File: src/rtl/pipelined_barrel_shifter.sv
// Pipelined barrel shifter: one registered stage per shift-amount bit, global stall.
// Define BARREL_SHIFTER_ROTATE_EN to turn mode 11 into rotate right; otherwise it behaves as LSR.

module pipelined_barrel_shifter_stage #(
  parameter int WIDTH = 8,
  parameter int SHW   = 3,
  parameter int K     = 0
) (
  input  logic             clk,
  input  logic             rst_n,
  input  logic             en,
  input  logic             prev_valid,
  input  logic [WIDTH-1:0] prev_data,
  input  logic [SHW-1:0]   prev_shamt,
  input  logic [1:0]       prev_mode,
  output logic             valid,
  output logic [WIDTH-1:0] data,
  output logic [SHW-1:0]   shamt,
  output logic [1:0]       mode
);
  localparam int D = 1 << K;

  logic [WIDTH-1:0] shifted;

  // ASR fill uses the current MSB: earlier ASR stages preserve the original sign.
  always_comb begin
    shifted = prev_data;
    if (prev_shamt[K]) begin
      case (prev_mode)
        2'b00:   shifted = {prev_data[WIDTH-1-D:0], {D{1'b0}}};
        2'b10:   shifted = {{D{prev_data[WIDTH-1]}}, prev_data[WIDTH-1:D]};
`ifdef BARREL_SHIFTER_ROTATE_EN
        2'b11:   shifted = {prev_data[D-1:0], prev_data[WIDTH-1:D]};
`endif
        default: shifted = {{D{1'b0}}, prev_data[WIDTH-1:D]};
      endcase
    end
  end

  always_ff @(posedge clk or negedge rst_n) begin
    if (!rst_n) begin
      valid <= 1'b0;
      data  <= '0;
      shamt <= '0;
      mode  <= '0;
    end else if (en) begin
      valid <= prev_valid;
      data  <= shifted;
      shamt <= prev_shamt;
      mode  <= prev_mode;
    end
  end
endmodule

module pipelined_barrel_shifter #(
  parameter  int WIDTH = 8,
  localparam int SHW   = $clog2(WIDTH)
) (
  input  logic             clk,
  input  logic             rst_n,
  input  logic             in_valid,
  output logic             in_ready,
  input  logic [WIDTH-1:0] in_data,
  input  logic [SHW-1:0]   in_shamt,
  input  logic [1:0]       in_mode,
  output logic             out_valid,
  input  logic             out_ready,
  output logic [WIDTH-1:0] out_data,
  output logic             out_zero
);
  logic [SHW:0]            vld_pipe;
  logic [SHW:0][WIDTH-1:0] data_pipe;
  logic [SHW:0][SHW-1:0]   shamt_pipe;
  logic [SHW:0][1:0]       mode_pipe;
  logic                    stall;
  logic                    unused_side;

  // Index 0 is the unregistered input; index k+1 is the register of stage k.
  assign vld_pipe[0]   = in_valid;
  assign data_pipe[0]  = in_data;
  assign shamt_pipe[0] = in_shamt;
  assign mode_pipe[0]  = in_mode;

  assign stall    = vld_pipe[SHW] && !out_ready;
  assign in_ready = !stall;

  for (genvar k = 0; k < SHW; k++) begin : g_stage
    pipelined_barrel_shifter_stage #(
      .WIDTH(WIDTH),
      .SHW  (SHW),
      .K    (k)
    ) u_stage (
      .clk       (clk),
      .rst_n     (rst_n),
      .en        (!stall),
      .prev_valid(vld_pipe[k]),
      .prev_data (data_pipe[k]),
      .prev_shamt(shamt_pipe[k]),
      .prev_mode (mode_pipe[k]),
      .valid     (vld_pipe[k+1]),
      .data      (data_pipe[k+1]),
      .shamt     (shamt_pipe[k+1]),
      .mode      (mode_pipe[k+1])
    );
  end

  // Sideband leaving the last stage has no consumer.
  assign unused_side = ^{shamt_pipe[SHW], mode_pipe[SHW]};

  assign out_valid = vld_pipe[SHW];
  assign out_data  = data_pipe[SHW];
  assign out_zero  = vld_pipe[SHW] && (data_pipe[SHW] == '0);
endmodule

File: config.mk
export PLATFORM = asap7
export DESIGN_NAME = pipelined_barrel_shifter
export DESIGN_NICKNAME = d
export VERILOG_FILES = /design/src/rtl/pipelined_barrel_shifter.sv
export SDC_FILE = /design/constraint.sdc
export NUM_CORES = 1
export LEC_CHECK = 0
export ABC_AREA = 1
export BUFFER_PORTS_ARGS = -buffer_cell BUFx2_ASAP7_75t_R
export CAP_MARGIN = 20
export CORE_MARGIN = 0.5
export CORE_UTILIZATION = 63
export CORNER = WC
export DETAILED_ROUTE_END_ITERATION = 16
export PLACE_DENSITY = 0.95
export SYNTH_ARGS = -nofsm -noshare
export SYNTH_HDL_FRONTEND = slang
export SYNTH_SLANG_ARGS = --single-unit
File: constraint.sdc
# times in ps, capacitances in fF
create_clock -name clk -period 480 [get_ports clk]
set_input_delay 24 -clock clk [delete_from_list [all_inputs] [get_ports clk]]
set_output_delay 24 -clock clk [all_outputs]
set_load 1 [all_outputs]
# Word level (Yosys, flattened, before mapping)
# Cells that the tools add are included.
# word_totals
regBits	37
in_bits	17
# op_classes
eq_ne	3
muxes	6
n_reduce_logical	8
# op_table
op	count
case mux 8 bit (2 select lines)	3
2-to-1 mux 8 bit	3
logical NOT 8 bit	1
equality test 2 bit, second input constant	3
logical NOT 2 bit	3
logical AND 1 bit	2
logical NOT 1 bit	2

# Depth between registers and ports, before layout
# Gate-level depths: netlist (run 1).
# logic_depth
depth_word	3
depth_mapped	5

# Cells and area by module
# Synthesis (run 1) repeated with hierarchy kept, for this count alone.
# hier_totals
cells_unflattened	285
hier_area_um2	39.410
# modules_own_cells
mod	n_inst	cells_per_inst	area_each_um2	seq_area_each_um2
pipelined_barrel_shifter_stage at g_stage[2].u_stage	1	89	13.253	5.307
pipelined_barrel_shifter_stage at g_stage[1].u_stage	1	94	12.758	5.307
pipelined_barrel_shifter_stage at g_stage[0].u_stage	1	94	12.568	5.307
pipelined_barrel_shifter	1	8	0.831	0.000

# Worst setup path after synthesis (run 1)
# Ideal clock, no wire load.
# synth_timing
path_kind	register to register
start	reg g_stage[2].u_stage.valid
end	reg g_stage[0].u_stage.data[7]
setup_ps	40.7
arrival_time_ps	260.2
setup_slack_ps	179.1
stages_incl_launch_ff	5
cell_sequence	DFFASRHQNx1 -> NOR2x2 -> BUFx3 -> AOI21x1 -> AOI22x1
# synth_via
elab_chain_cells	1
# synth_lines
element	line	source
from (decl)	16	output logic valid,
from (signal assigned)	47	valid <= prev_valid;
logical AND 1 bit	84	assign stall = vld_pipe[SHW] && !out_ready;
to (signal assigned)	48	data <= shifted;
to (decl)	17	output logic [WIDTH-1:0] data,
# Every way passes these cells.
# A chain may end at the register's enable or synchronous reset.

# Worst setup path in the final report (run 1)
# layout_timing
start	reg g_stage[2].u_stage.valid
end	out in_ready
# layout_via
elab_chain_cells	2
# layout_lines
element	line	source
logical AND 1 bit	84	
logical NOT 1 bit	n/a	
to (decl)	62	output logic in_ready,
# Every way passes these cells.

==> results.json, run 1 <==
{
  "status": "finished, final reports clean",
  "syn_area_sq_um": 31.5,
  "r2r-start": "g_stage[2].u_stage.valid$_DFFE_PN0N_",
  "crit_path_end_kind": "output port",
  "synthDistinctLibCells": 23,
  "detailed_place_hpwl_um": 378,
  "wl_per_cell_um": 1.43,
  "slew_headroom_pct": 29.9,
  "gr-total-overflow": 0,
  "tns_ps": 0,
  "critical_path.max_fanout": 22,
  "vias": 2110,
  "ir_drop_v": 0.00175,
  "drt_iter0_drc": 15,
  "pre_cts_ws_ps": 120,
  "synth-simple-area-share_pct": 23.3,
  "drc": 0,
  "m3_wirelength_um": 310,
  "final_util_pct": 75.9,
  "grt_setup_unrepaired": "no",
  "antennaDiodeCount": 0,
  "cts.path.max_buffers": 2,
  "dieArea_sq_um": 65.1,
  "drtAntennaViolNets": 0,
  "crit_end": "in_ready",
  "grt_pass1_vias": 2048,
  "num-fill-cells": 243,
  "ctsHtreeMaxLevel": 2,
  "regToRegSetupSlack_ps": 110,
  "cts_buffers": 5,
  "critPathLaunchType": "register",
  "dp.cells": 334,
  "critPathKind": "reg2out",
  "arrival_ps": 384,
  "reg2reg_depth": 5,
  "grt_max_degree": 35,
  "portBuffers": 27,
  "cap_viol_max_count": 0,
  "root_buffer": "BUFx2",
  "synth_compound_area_share_pct": 26.3,
  "grt_pass1_wl_um": 883,
  "cp.required_ps": 456,
  "drive_gt1_share_pct": 28.3,
  "viasPerCell": 5.81,
  "die_w_um": 8.07,
  "fin_skew_ps": 8.10,
  "grtUsageTotal_pct": 10.6,
  "area_growth_pct": 18.8,
  "synth-seq-area-share_pct": 40.9,
  "die_height_um": 8.07,
  "num_io_pins": 28,
  "clk_latency_ps": 76,
  "fmax_mhz": 2450,
  "async_flop_share_pct": 100,
  "start_util_pct": 63.9,
  "p_per_area_nw_per_um2": 8360,
  "p_leak_uw": 0.316,
  "synth_comb_area_leader": "compound AO/OA/AOI/OAI gates",
  "synth-adder-area-share_pct": 0,
  "worst_pin_slew_ps": 224,
  "wl_m2_um": 161,
  "fin_crit_ps": 408,
  "gp_congestion": 0.508,
  "synthCells": 238,
  "r2r-end": "g_stage[1].u_stage.data[6]$_DFFE_PN0N_",
  "synth-xor-area-share_pct": 0,
  "setup_ws_ps": 72.2,
  "yosysWarnings": 1,
  "core_sq_um": 49.3,
  "setup.worst_path.start": "g_stage[2].u_stage.valid$_DFFE_PN0N_",
  "tritoncts": "built",
  "firstDrtPassIters": 4,
  "synth-seq-cells": 34,
  "setup_viol": 0,
  "totalWireLength_um": 518,
  "synthFlopType": "DFFASRHQNx1",
  "syn_avg_cell_area_sq_um": 0.132,
  "slew_viol_final": 0,
  "hp-class": "in2async",
  "wl_m4_um": 36,
  "cts.clk_slew.worst_paths_ps": 48,
  "clock_sinks": 34,
  "finalNetCount": 328,
  "rows": 26,
  "cts_setup_buffers": 0,
  "finalHoldViolations": 0,
  "final_cells": 363,
  "finalCritPeriodShare_pct": 85.0
}
==> flip-flops by register name, summed over array words and instances, names as in the netlist <==
register / flops
g_stage.u_stage.mode: 4
g_stage.u_stage.data: 24
g_stage.u_stage.shamt: 3
g_stage.u_stage.valid: 3
==> critical path, stage by stage (launching register included) <==
cell         delay [ps]
DFFASRHQNx1         123
NOR2x2               60
INVx3                68
BUFx2                51
==> repair_timing <==
| item | CTS | global route |
|---|---|---|
| endpoints found under the setup margin | 0 | 0 |
| hold buffers | 17 | 5 |
| endpoints found under the hold margin | 45 | 2 |
| gates resized for setup | 0 | 0 |
==> worst min path at each step <==
stage / startpoint / to / slack (ps) / cells past startpoint
final: rst_n / g_stage[0].u_stage.mode[0]$_DFFE_PN0N_ / 4 / 2
after detailed placement: in_data[7] / g_stage[0].u_stage.data[7]$_DFFE_PN0N_ / 60 / 3
after global placement: in_data[7] / g_stage[0].u_stage.data[7]$_DFFE_PN0N_ / 59 / 3
after CTS: in_shamt[0] / g_stage[0].u_stage.data[1]$_DFFE_PN0N_ / 0.009 / 3
after floorplan: rst_n / g_stage[0].u_stage.data[0]$_DFFE_PN0N_ / -4 / 0
after global routing: in_data[5] / g_stage[0].u_stage.data[4]$_DFFE_PN0N_ / 0.5 / 4
==> cell usage in the layout, fill, tap and decap left out <==
master       netlist  layout
AND3x1             6       6
INVx2              1       1
DFFASRHQNx1       34      34
AND2x2            13      13
NOR2x1            16      16
BUFx2             10      56
OR3x1              4       4
NAND2x1           33      33
AOI21x1           28      28
OAI21x1           17      17
OA21x2            12      12
TIEHIx1            1      34
AO21x1            19      19
INVx1             26      26
AOI22x1            1       1
NAND2x2            1       1
NOR2x2             1       1
NAND3x1            4       4
BUFx10             0       2
BUFx5              0       1
AND4x1             1       1
INVx3              1       1
==> layout make-up <==
cell class | instances | area (sq um) | share of cell area [%]
Clock buffer | 7 | 0.773 | 2.07
Inverter | 28 | 1.27 | 3.39
Multi-Input combinational cell | 156 | 15.6 | 41.8
Tie cell | 34 | 1.49 | 3.98
Sequential cell | 34 | 12.9 | 34.5
Tap cell | 52 | 1.52 | 4.06
Timing Repair Buffer | 52 | 3.83 | 10.3
==> cells in the mapped netlist, types with 2 or more instances <==
library cell,number,area share [%]
BUFx6f,2,0.93
NAND3x1,4,2.0
OA21x2,12,3.9
DFFASRHQNx1,34,41
OR3x1,4,1.1
BUFx2,10,2.3
AND3x1,6,1.7
OAI21x1,17,6.3
NAND2x1,33,9.2
BUFx3,6,1.7
AOI21x1,28,10
NOR2x1,16,4.4
AO21x1,19,5.3
INVx1,26,3.6
AND2x2,13,3.6
==> routing by layer <==
layer	vias up	part of all wire [%]	track usage (%)
M7	-	0	0
M6	0	0	0
M5	0	1.9	3.18
M4	10	6.9	2.46
M3	93	60	25.5
M2	1137	31	19.7
M1	870	-	-
==> metrics by stage <==
| stage | total power [uW] | hold slack, ps | instance area, sq um |
|---|---|---|---|
| floorplan | 255 | -4.25 | 32.9 |
| global placement | 265 | 59.2 | 35.0 |
| detailed placement | 268 | 59.8 | 35.0 |
| CTS | 312 | 0.00903 | 37.0 |
| global route | 325 | 0.451 | 37.4 |
| finish | 312 | 3.98 | 37.4 |
==> power breakdown <==
| part | total (uW) | switching (uW) | internal (uW) |
|---|---|---|---|
| registers | 133 | 31.1 | 102 |
| clock network | 42.6 | 20.7 | 22.0 |
| logic | 137 | 72.4 | 64.0 |
| total | 312 | 124 | 188 |
==> logic make-up (layout without fill, tap and decap cells) <==
kind of cell	Yosys count	after routing
flops	34	34
buf+inv	47	87
simple gates	79	79
compound gates	77	77
other cells	1	34
No activity file was read; power rests on OpenSTA's default activity.
==> run 2, diff against run 1 <==
--- a/config.mk
+++ b/config.mk
@@ -9,10 +9,10 @@
 export BUFFER_PORTS_ARGS = -buffer_cell BUFx2_ASAP7_75t_R
 export CAP_MARGIN = 20
 export CORE_MARGIN = 0.5
-export CORE_UTILIZATION = 63
+export CORE_UTILIZATION = 59
 export CORNER = WC
 export DETAILED_ROUTE_END_ITERATION = 16
-export PLACE_DENSITY = 0.95
+export PLACE_DENSITY = 0.91
 export SYNTH_ARGS = -nofsm -noshare
 export SYNTH_HDL_FRONTEND = slang
 export SYNTH_SLANG_ARGS = --single-unit
==> constraint.sdc (replaced) <==
# times in ps, capacitances in fF
create_clock -name clk -period 420 [get_ports clk]
set_input_delay 21 -clock clk [delete_from_list [all_inputs] [get_ports clk]]
set_output_delay 21 -clock clk [all_outputs]
set_load 1 [all_outputs]
==> run 2 against run 1 <==
Compared with the run above: first-iteration DRC count up 13%; routed wire length shrank 2.5%; non-clock buffer count grew 7; hold slack got worse by 2.7 ps; sequential share of layout area decreased by 0.50 points; critical endpoint unchanged.
==> results.json, run 2 (same netlist as run 1, synthesis figures left out) <==
{
  "die_height_um": 8.30,
  "tritoncts": "built",
  "p_per_area_nw_per_um2": 9470,
  "wl_per_cell_um": 1.36,
  "grtUsageTotal_pct": 10.3,
  "area_growth_pct": 20.5,
  "fmax_mhz": 2690,
  "fin_crit_ps": 372,
  "cts.clk_slew.worst_paths_ps": 48,
  "drtAntennaViolNets": 0,
  "cap_viol_max_count": 0,
  "drt_iter0_drc": 17,
  "grt_pass1_vias": 2184,
  "largest_reg_flops": 24,
  "num_io_pins": 28,
  "clk_latency_ps": 76,
  "seqCellArea_sq_um": 12.9,
  "start_util_pct": 62.0,
  "vias": 2180,
  "root_buffer": "BUFx2",
  "regToRegSetupSlack_ps": 50,
  "firstDrtPassIters": 4,
  "grt_setup_unrepaired": "no",
  "finalNetCount": 335,
  "final_common_cell": "BUFx2",
  "tns_ps": 0,
  "cp.required_ps": 399,
  "totalWireLength_um": 505,
  "setup_viol": 0,
  "reg2reg_depth": 5,
  "portBuffers": 27,
  "grt_pass1_wl_um": 909,
  "regMostFlops": "g_stage.u_stage.data",
  "worst_pin_slew_ps": 219,
  "clock_sinks": 34,
  "multi_input_area_sq_um": 15.6,
  "pre_cts_ws_ps": 78.6,
  "antennaDiodeCount": 0,
  "drc": 0,
  "slew_viol_final": 0,
  "fin_skew_ps": 7.16,
  "cts_setup_buffers": 0,
  "ctsHtreeMaxLevel": 2,
  "cts_buffers": 5,
  "num-fill-cells": 256,
  "hp-class": "in2async",
  "final_cell_mix": "BUFx2, DFFASRHQNx1, TIEHIx1",
  "cts.path.max_buffers": 2,
  "setup_ws_ps": 48.1,
  "critPathKind": "reg2out",
  "top_regs": "g_stage.u_stage.data x24, g_stage.u_stage.mode x4",
  "ctsHoldBuffers": 23,
  "p_leak_uw": 0.322,
  "die_w_um": 8.30,
  "critical_path.max_fanout": 22,
  "grt_max_degree": 35,
  "crit_path_end_kind": "output port",
  "finalCritPeriodShare_pct": 88.6,
  "dieArea_sq_um": 69.0,
  "ir_drop_v": 0.00237,
  "rows": 26,
  "finalHoldViolations": 0,
  "drive_gt1_share_pct": 30.1,
  "detailed_place_hpwl_um": 367,
  "core_sq_um": 50.8,
  "status": "finished, final reports clean",
  "critPathLaunchType": "register",
  "gp_congestion": 0.513,
  "viasPerCell": 5.88,
  "arrival_ps": 351,
  "slew_headroom_pct": 31.7,
  "gr-total-overflow": 0,
  "cts_resized": 0
}
## run 2: changes by cell type in the layout (fill, tap and decap cells not counted), sizes merged
cell | previous run | this run
BUF | 59 | 67
## run 2: power breakdown
| group | switching, uW | internal [uW] |
|---|---|---|
| logic | 88.1 | 74.7 |
| registers | 30.4 | 117 |
| clock network | 24.0 | 25.3 |
| total | 142 | 217 |
## run 2: cell type report
| class | count | area share [%] |
|---|---|---|
| inverter | 28 | 3.34 |
| tie | 34 | 3.92 |
| timing repair buffer | 59 | 11.5 |
| sequential | 34 | 34.0 |
| multi-input combinational | 156 | 41.2 |
| tap | 52 | 4.00 |
| clock buffer | 8 | 2.15 |
## run 2: layer usage
layer	vias to the layer above	routed length [um]	track usage [%]
M7	-	0	0
M6	0	0	0
M5	0	9	2.43
M4	10	39	2.57
M3	107	296	24.8
M2	1178	161	19.8
M1	885	-	-
## run 2: metrics by stage
step	power [uW]	util [%]	hold WS [ps]	cell area, sq um	cells
floorplan	291	-	-7.25	32.9	271
global placement	304	69.3	56.4	35.2	337
detailed placement	307	69.3	57.2	35.2	337
CTS	360	74.3	0.258	37.7	368
global route	375	74.7	0.749	37.9	371
finish	359	74.7	1.26	37.9	371
## run 2: path summary, 6_finish.rpt
check	start	endpoint
min in group clk	in_data[6]	g_stage[0].u_stage.data[6]$_DFFE_PN0N_
min reg2reg	g_stage[1].u_stage.valid$_DFFE_PN0N_	g_stage[2].u_stage.valid$_DFFE_PN0N_
max reg2reg	g_stage[2].u_stage.valid$_DFFE_PN0N_	g_stage[0].u_stage.data[2]$_DFFE_PN0N_
min	rst_n	g_stage[0].u_stage.mode[1]$_DFFE_PN0N_
max in group asynchronous	rst_n	g_stage[1].u_stage.data[7]$_DFFE_PN0N_
max	g_stage[2].u_stage.valid$_DFFE_PN0N_	in_ready
## run 2: worst max-delay path: stages, from the launching register on
cell,delay (ps)
DFFASRHQNx1,124
NOR2x2,41
INVx3,56
BUFx2,50
==> run 3, diff against run 2 <==
--- a/config.mk
+++ b/config.mk
@@ -5,14 +5,13 @@
 export SDC_FILE = /design/constraint.sdc
 export NUM_CORES = 1
 export LEC_CHECK = 0
-export ABC_AREA = 1
 export BUFFER_PORTS_ARGS = -buffer_cell BUFx2_ASAP7_75t_R
 export CAP_MARGIN = 20
 export CORE_MARGIN = 0.5
-export CORE_UTILIZATION = 59
+export CORE_UTILIZATION = 58
 export CORNER = WC
 export DETAILED_ROUTE_END_ITERATION = 16
-export PLACE_DENSITY = 0.91
+export PLACE_DENSITY = 0.9
 export SYNTH_ARGS = -nofsm -noshare
 export SYNTH_HDL_FRONTEND = slang
 export SYNTH_SLANG_ARGS = --single-unit
==> run 3 against run 2 <==
Compared with the run above: final area down 8.4%; combinational power fell by 25%; via count shrank 6.2%; critical endpoint unchanged.
==> results.json, run 3 <==
{
  "synth_common_cells": "DFFASRHQNx1, INVx1, NAND2x1",
  "swShare_pct": 35.4,
  "path_buf_inv": 3,
  "cp_top_family": "buffers and inverters",
  "drc": 0,
  "cts_buffers": 5,
  "fmax_mhz": 2580,
  "cts.clk_slew.worst_paths_ps": 49,
  "totalWireLength_um": 511,
  "final_cell_area_sq_um": 34.7,
  "syn_avg_cell_area_sq_um": 0.144,
  "clock_sinks": 34,
  "slew_headroom_pct": 28.6,
  "die_height_um": 7.99,
  "drive_gt1_share_pct": 38.8,
  "viasPerCell": 6.23,
  "grt_setup_unrepaired": "no",
  "dp.cells": 292,
  "clk_latency_ps": 78,
  "m3_wirelength_um": 293,
  "vias": 2044,
  "area_growth_pct": 22.7,
  "gp_congestion": 0.493,
  "grtUsageTotal_pct": 10.2,
  "firstDrtPassIters": 4,
  "tns_ps": 0,
  "grt_max_degree": 35,
  "final_common_cell": "BUFx2",
  "critical_path.max_fanout": 24,
  "async_flop_share_pct": 100,
  "p_leak_uw": 0.291,
  "highest_layer": "M5",
  "largest_reg_flops": 24,
  "finalHoldViolations": 0,
  "wl_m4_um": 41,
  "max_stage_delay_ps": 99,
  "power_frac_seq_pct": 43.9,
  "critPathKind": "reg2out",
  "dieArea_sq_um": 63.8,
  "grt_pass1_vias": 1927,
  "portBuffers": 27,
  "final_cell_mix": "BUFx2, DFFASRHQNx1, TIEHIx1",
  "internal-power_uw": 198,
  "power.switching_uw": 109,
  "critPathLaunchType": "register",
  "syn_area_sq_um": 28.3,
  "hp-class": "in2async",
  "wl_m2_um": 166,
  "fin_skew_ps": 7.92,
  "synthCells": 196,
  "fin_crit_ps": 388,
  "final_cells": 328,
  "num_io_pins": 28,
  "cts_setup_buffers": 0,
  "synthDistinctLibCells": 25,
  "crit_slowest_cell": "DFFASRHQNx1",
  "ir_drop_v": 0.00179,
  "yosysWarnings": 1,
  "detailed_place_hpwl_um": 347,
  "synth.top_cell.area_share_pct": 45.5,
  "crit_path_end_kind": "output port",
  "synth_top_area_cell": "DFFASRHQNx1",
  "synth.area.top_cells": "DFFASRHQNx1, OA21x2, NAND2x1",
  "drt_iter0_drc": 33,
  "top_regs": "g_stage.u_stage.data x24, g_stage.u_stage.mode x4",
  "arrival_ps": 367,
  "start_util_pct": 60.7,
  "total_power_uw": 307,
  "finalNetCount": 294,
  "ctsHtreeMaxLevel": 2,
  "cts.path.max_buffers": 2,
  "finalCritPeriodShare_pct": 92.3,
  "setup_viol": 0,
  "synth.most_common_cell": "DFFASRHQNx1",
  "cp.required_ps": 399,
  "synthFlopType": "DFFASRHQNx1",
  "p_per_area_nw_per_um2": 8850,
  "drtAntennaViolNets": 0,
  "tritoncts": "built",
  "synth-seq-cells": 34,
  "power_frac_clock_pct": 16.1,
  "slew_viol_final": 0,
  "dpl-instance-area_sq_um": 31.9,
  "regMostFlops": "g_stage.u_stage.data",
  "crit_path_cell_trace": "NOR2x1 > INVx3 > BUFx6f > BUFx2",
  "die_w_um": 7.99,
  "wl_per_cell_um": 1.56,
  "gr-total-overflow": 0,
  "root_buffer": "BUFx2",
  "synth-seq-area-share_pct": 45.5,
  "rows": 25,
  "comb_power_share_pct": 40.0,
  "final_util_pct": 74.5,
  "worst_pin_slew_ps": 228,
  "cap_viol_max_count": 0,
  "core_sq_um": 46.7,
  "status": "finished, final reports clean",
  "grt_pass1_wl_um": 844,
  "antennaDiodeCount": 0
}
-- run 3: cell types whose count changed in the layout (fill, tap and decap cells not counted), sizes merged, moves of 6 or more --
cell   before  now
AND2       13    6
AO21       19   13
AOI21      28   11
NAND2      34   16
NOR2       17    7
OA211       0   10
OAI21      17    9
OAI22       0    6
-- run 3: final timing paths --
kind,start,to,slack [ps],cells past startpoint
max,g_stage[2].u_stage.valid$_DFFE_PN0N_,in_ready,32,4
min,rst_n,g_stage[0].u_stage.shamt[2]$_DFFE_PN0N_,2,2
max reg2reg,g_stage[2].u_stage.valid$_DFFE_PN0N_,g_stage[0].u_stage.data[6]$_DFFE_PN0N_,57,6
min reg2reg,g_stage[1].u_stage.valid$_DFFE_PN0N_,g_stage[2].u_stage.valid$_DFFE_PN0N_,79,1
max in group asynchronous,rst_n,g_stage[0].u_stage.data[6]$_DFFE_PN0N_,361,2
min in group clk,in_data[5],g_stage[0].u_stage.data[5]$_DFFE_PN0N_,8,4
-- run 3: worst register-to-register path, stage by stage (launching register included) --
cell	delay (ps)
DFFASRHQNx1	99
NOR2x1	34
INVx3	53
BUFx6f	63
OAI21x1	27
OAI22x1	25
BUFx2	32
-- run 3: per-stage QoR --
step | hold WS (ps) | worst slack (ps)
6_report | 1.85 | 32.3
5_1_grt | 1.16 | 15.4
4_1_cts | 0.519 | 13.6
3_5_place_dp | 58.3 | 78.5
3_3_place_gp | 57.5 | 82.7
2_1_floorplan | -7.25 | 95.1
-- run 3: area by class of cell --
class	instances	area [sq um]
timing repair buffer	61	4.52
fill	229	11.9
tap	50	1.46
clock buffer	8	0.816
tie	34	1.49
multi-input combinational	114	12.3
sequential	34	12.9
inverter	27	1.22
-- run 3: layer usage --
layer,GRT usage [%],vias to the layer above
M1,-,799
M6,0,0
M3,23.1,107
M2,20.1,1125
M7,0,-
M5,3.00,0
M4,3.05,13
-- run 3: what timing repair did --
item | CTS | global route
hold endpoints to repair | 51 | 3
hold buffers | 25 | 3
setup endpoints to repair | 0 | 1
resized for setup | 0 | 1
-- run 3: logic make-up after synthesis --
family	Yosys count	synth area share [%]
compound gates	76	31.4
buf+inv	47	10.7
other cells	1	0.154
simple gates	38	12.3
flops	34	45.5
-- run 3: power groups by stage --
| stage | sequential (uW) | clock (uW) | combinational, uW |
|---|---|---|---|
| 2_1_floorplan | 131 | 0 | 109 |
| 3_3_place_gp | 136 | 0 | 116 |
| 3_5_place_dp | 137 | 0 | 118 |
| 4_1_cts | 135 | 49.6 | 122 |
| 5_1_grt | 137 | 52.0 | 129 |
| 6_report | 135 | 49.5 | 123 |
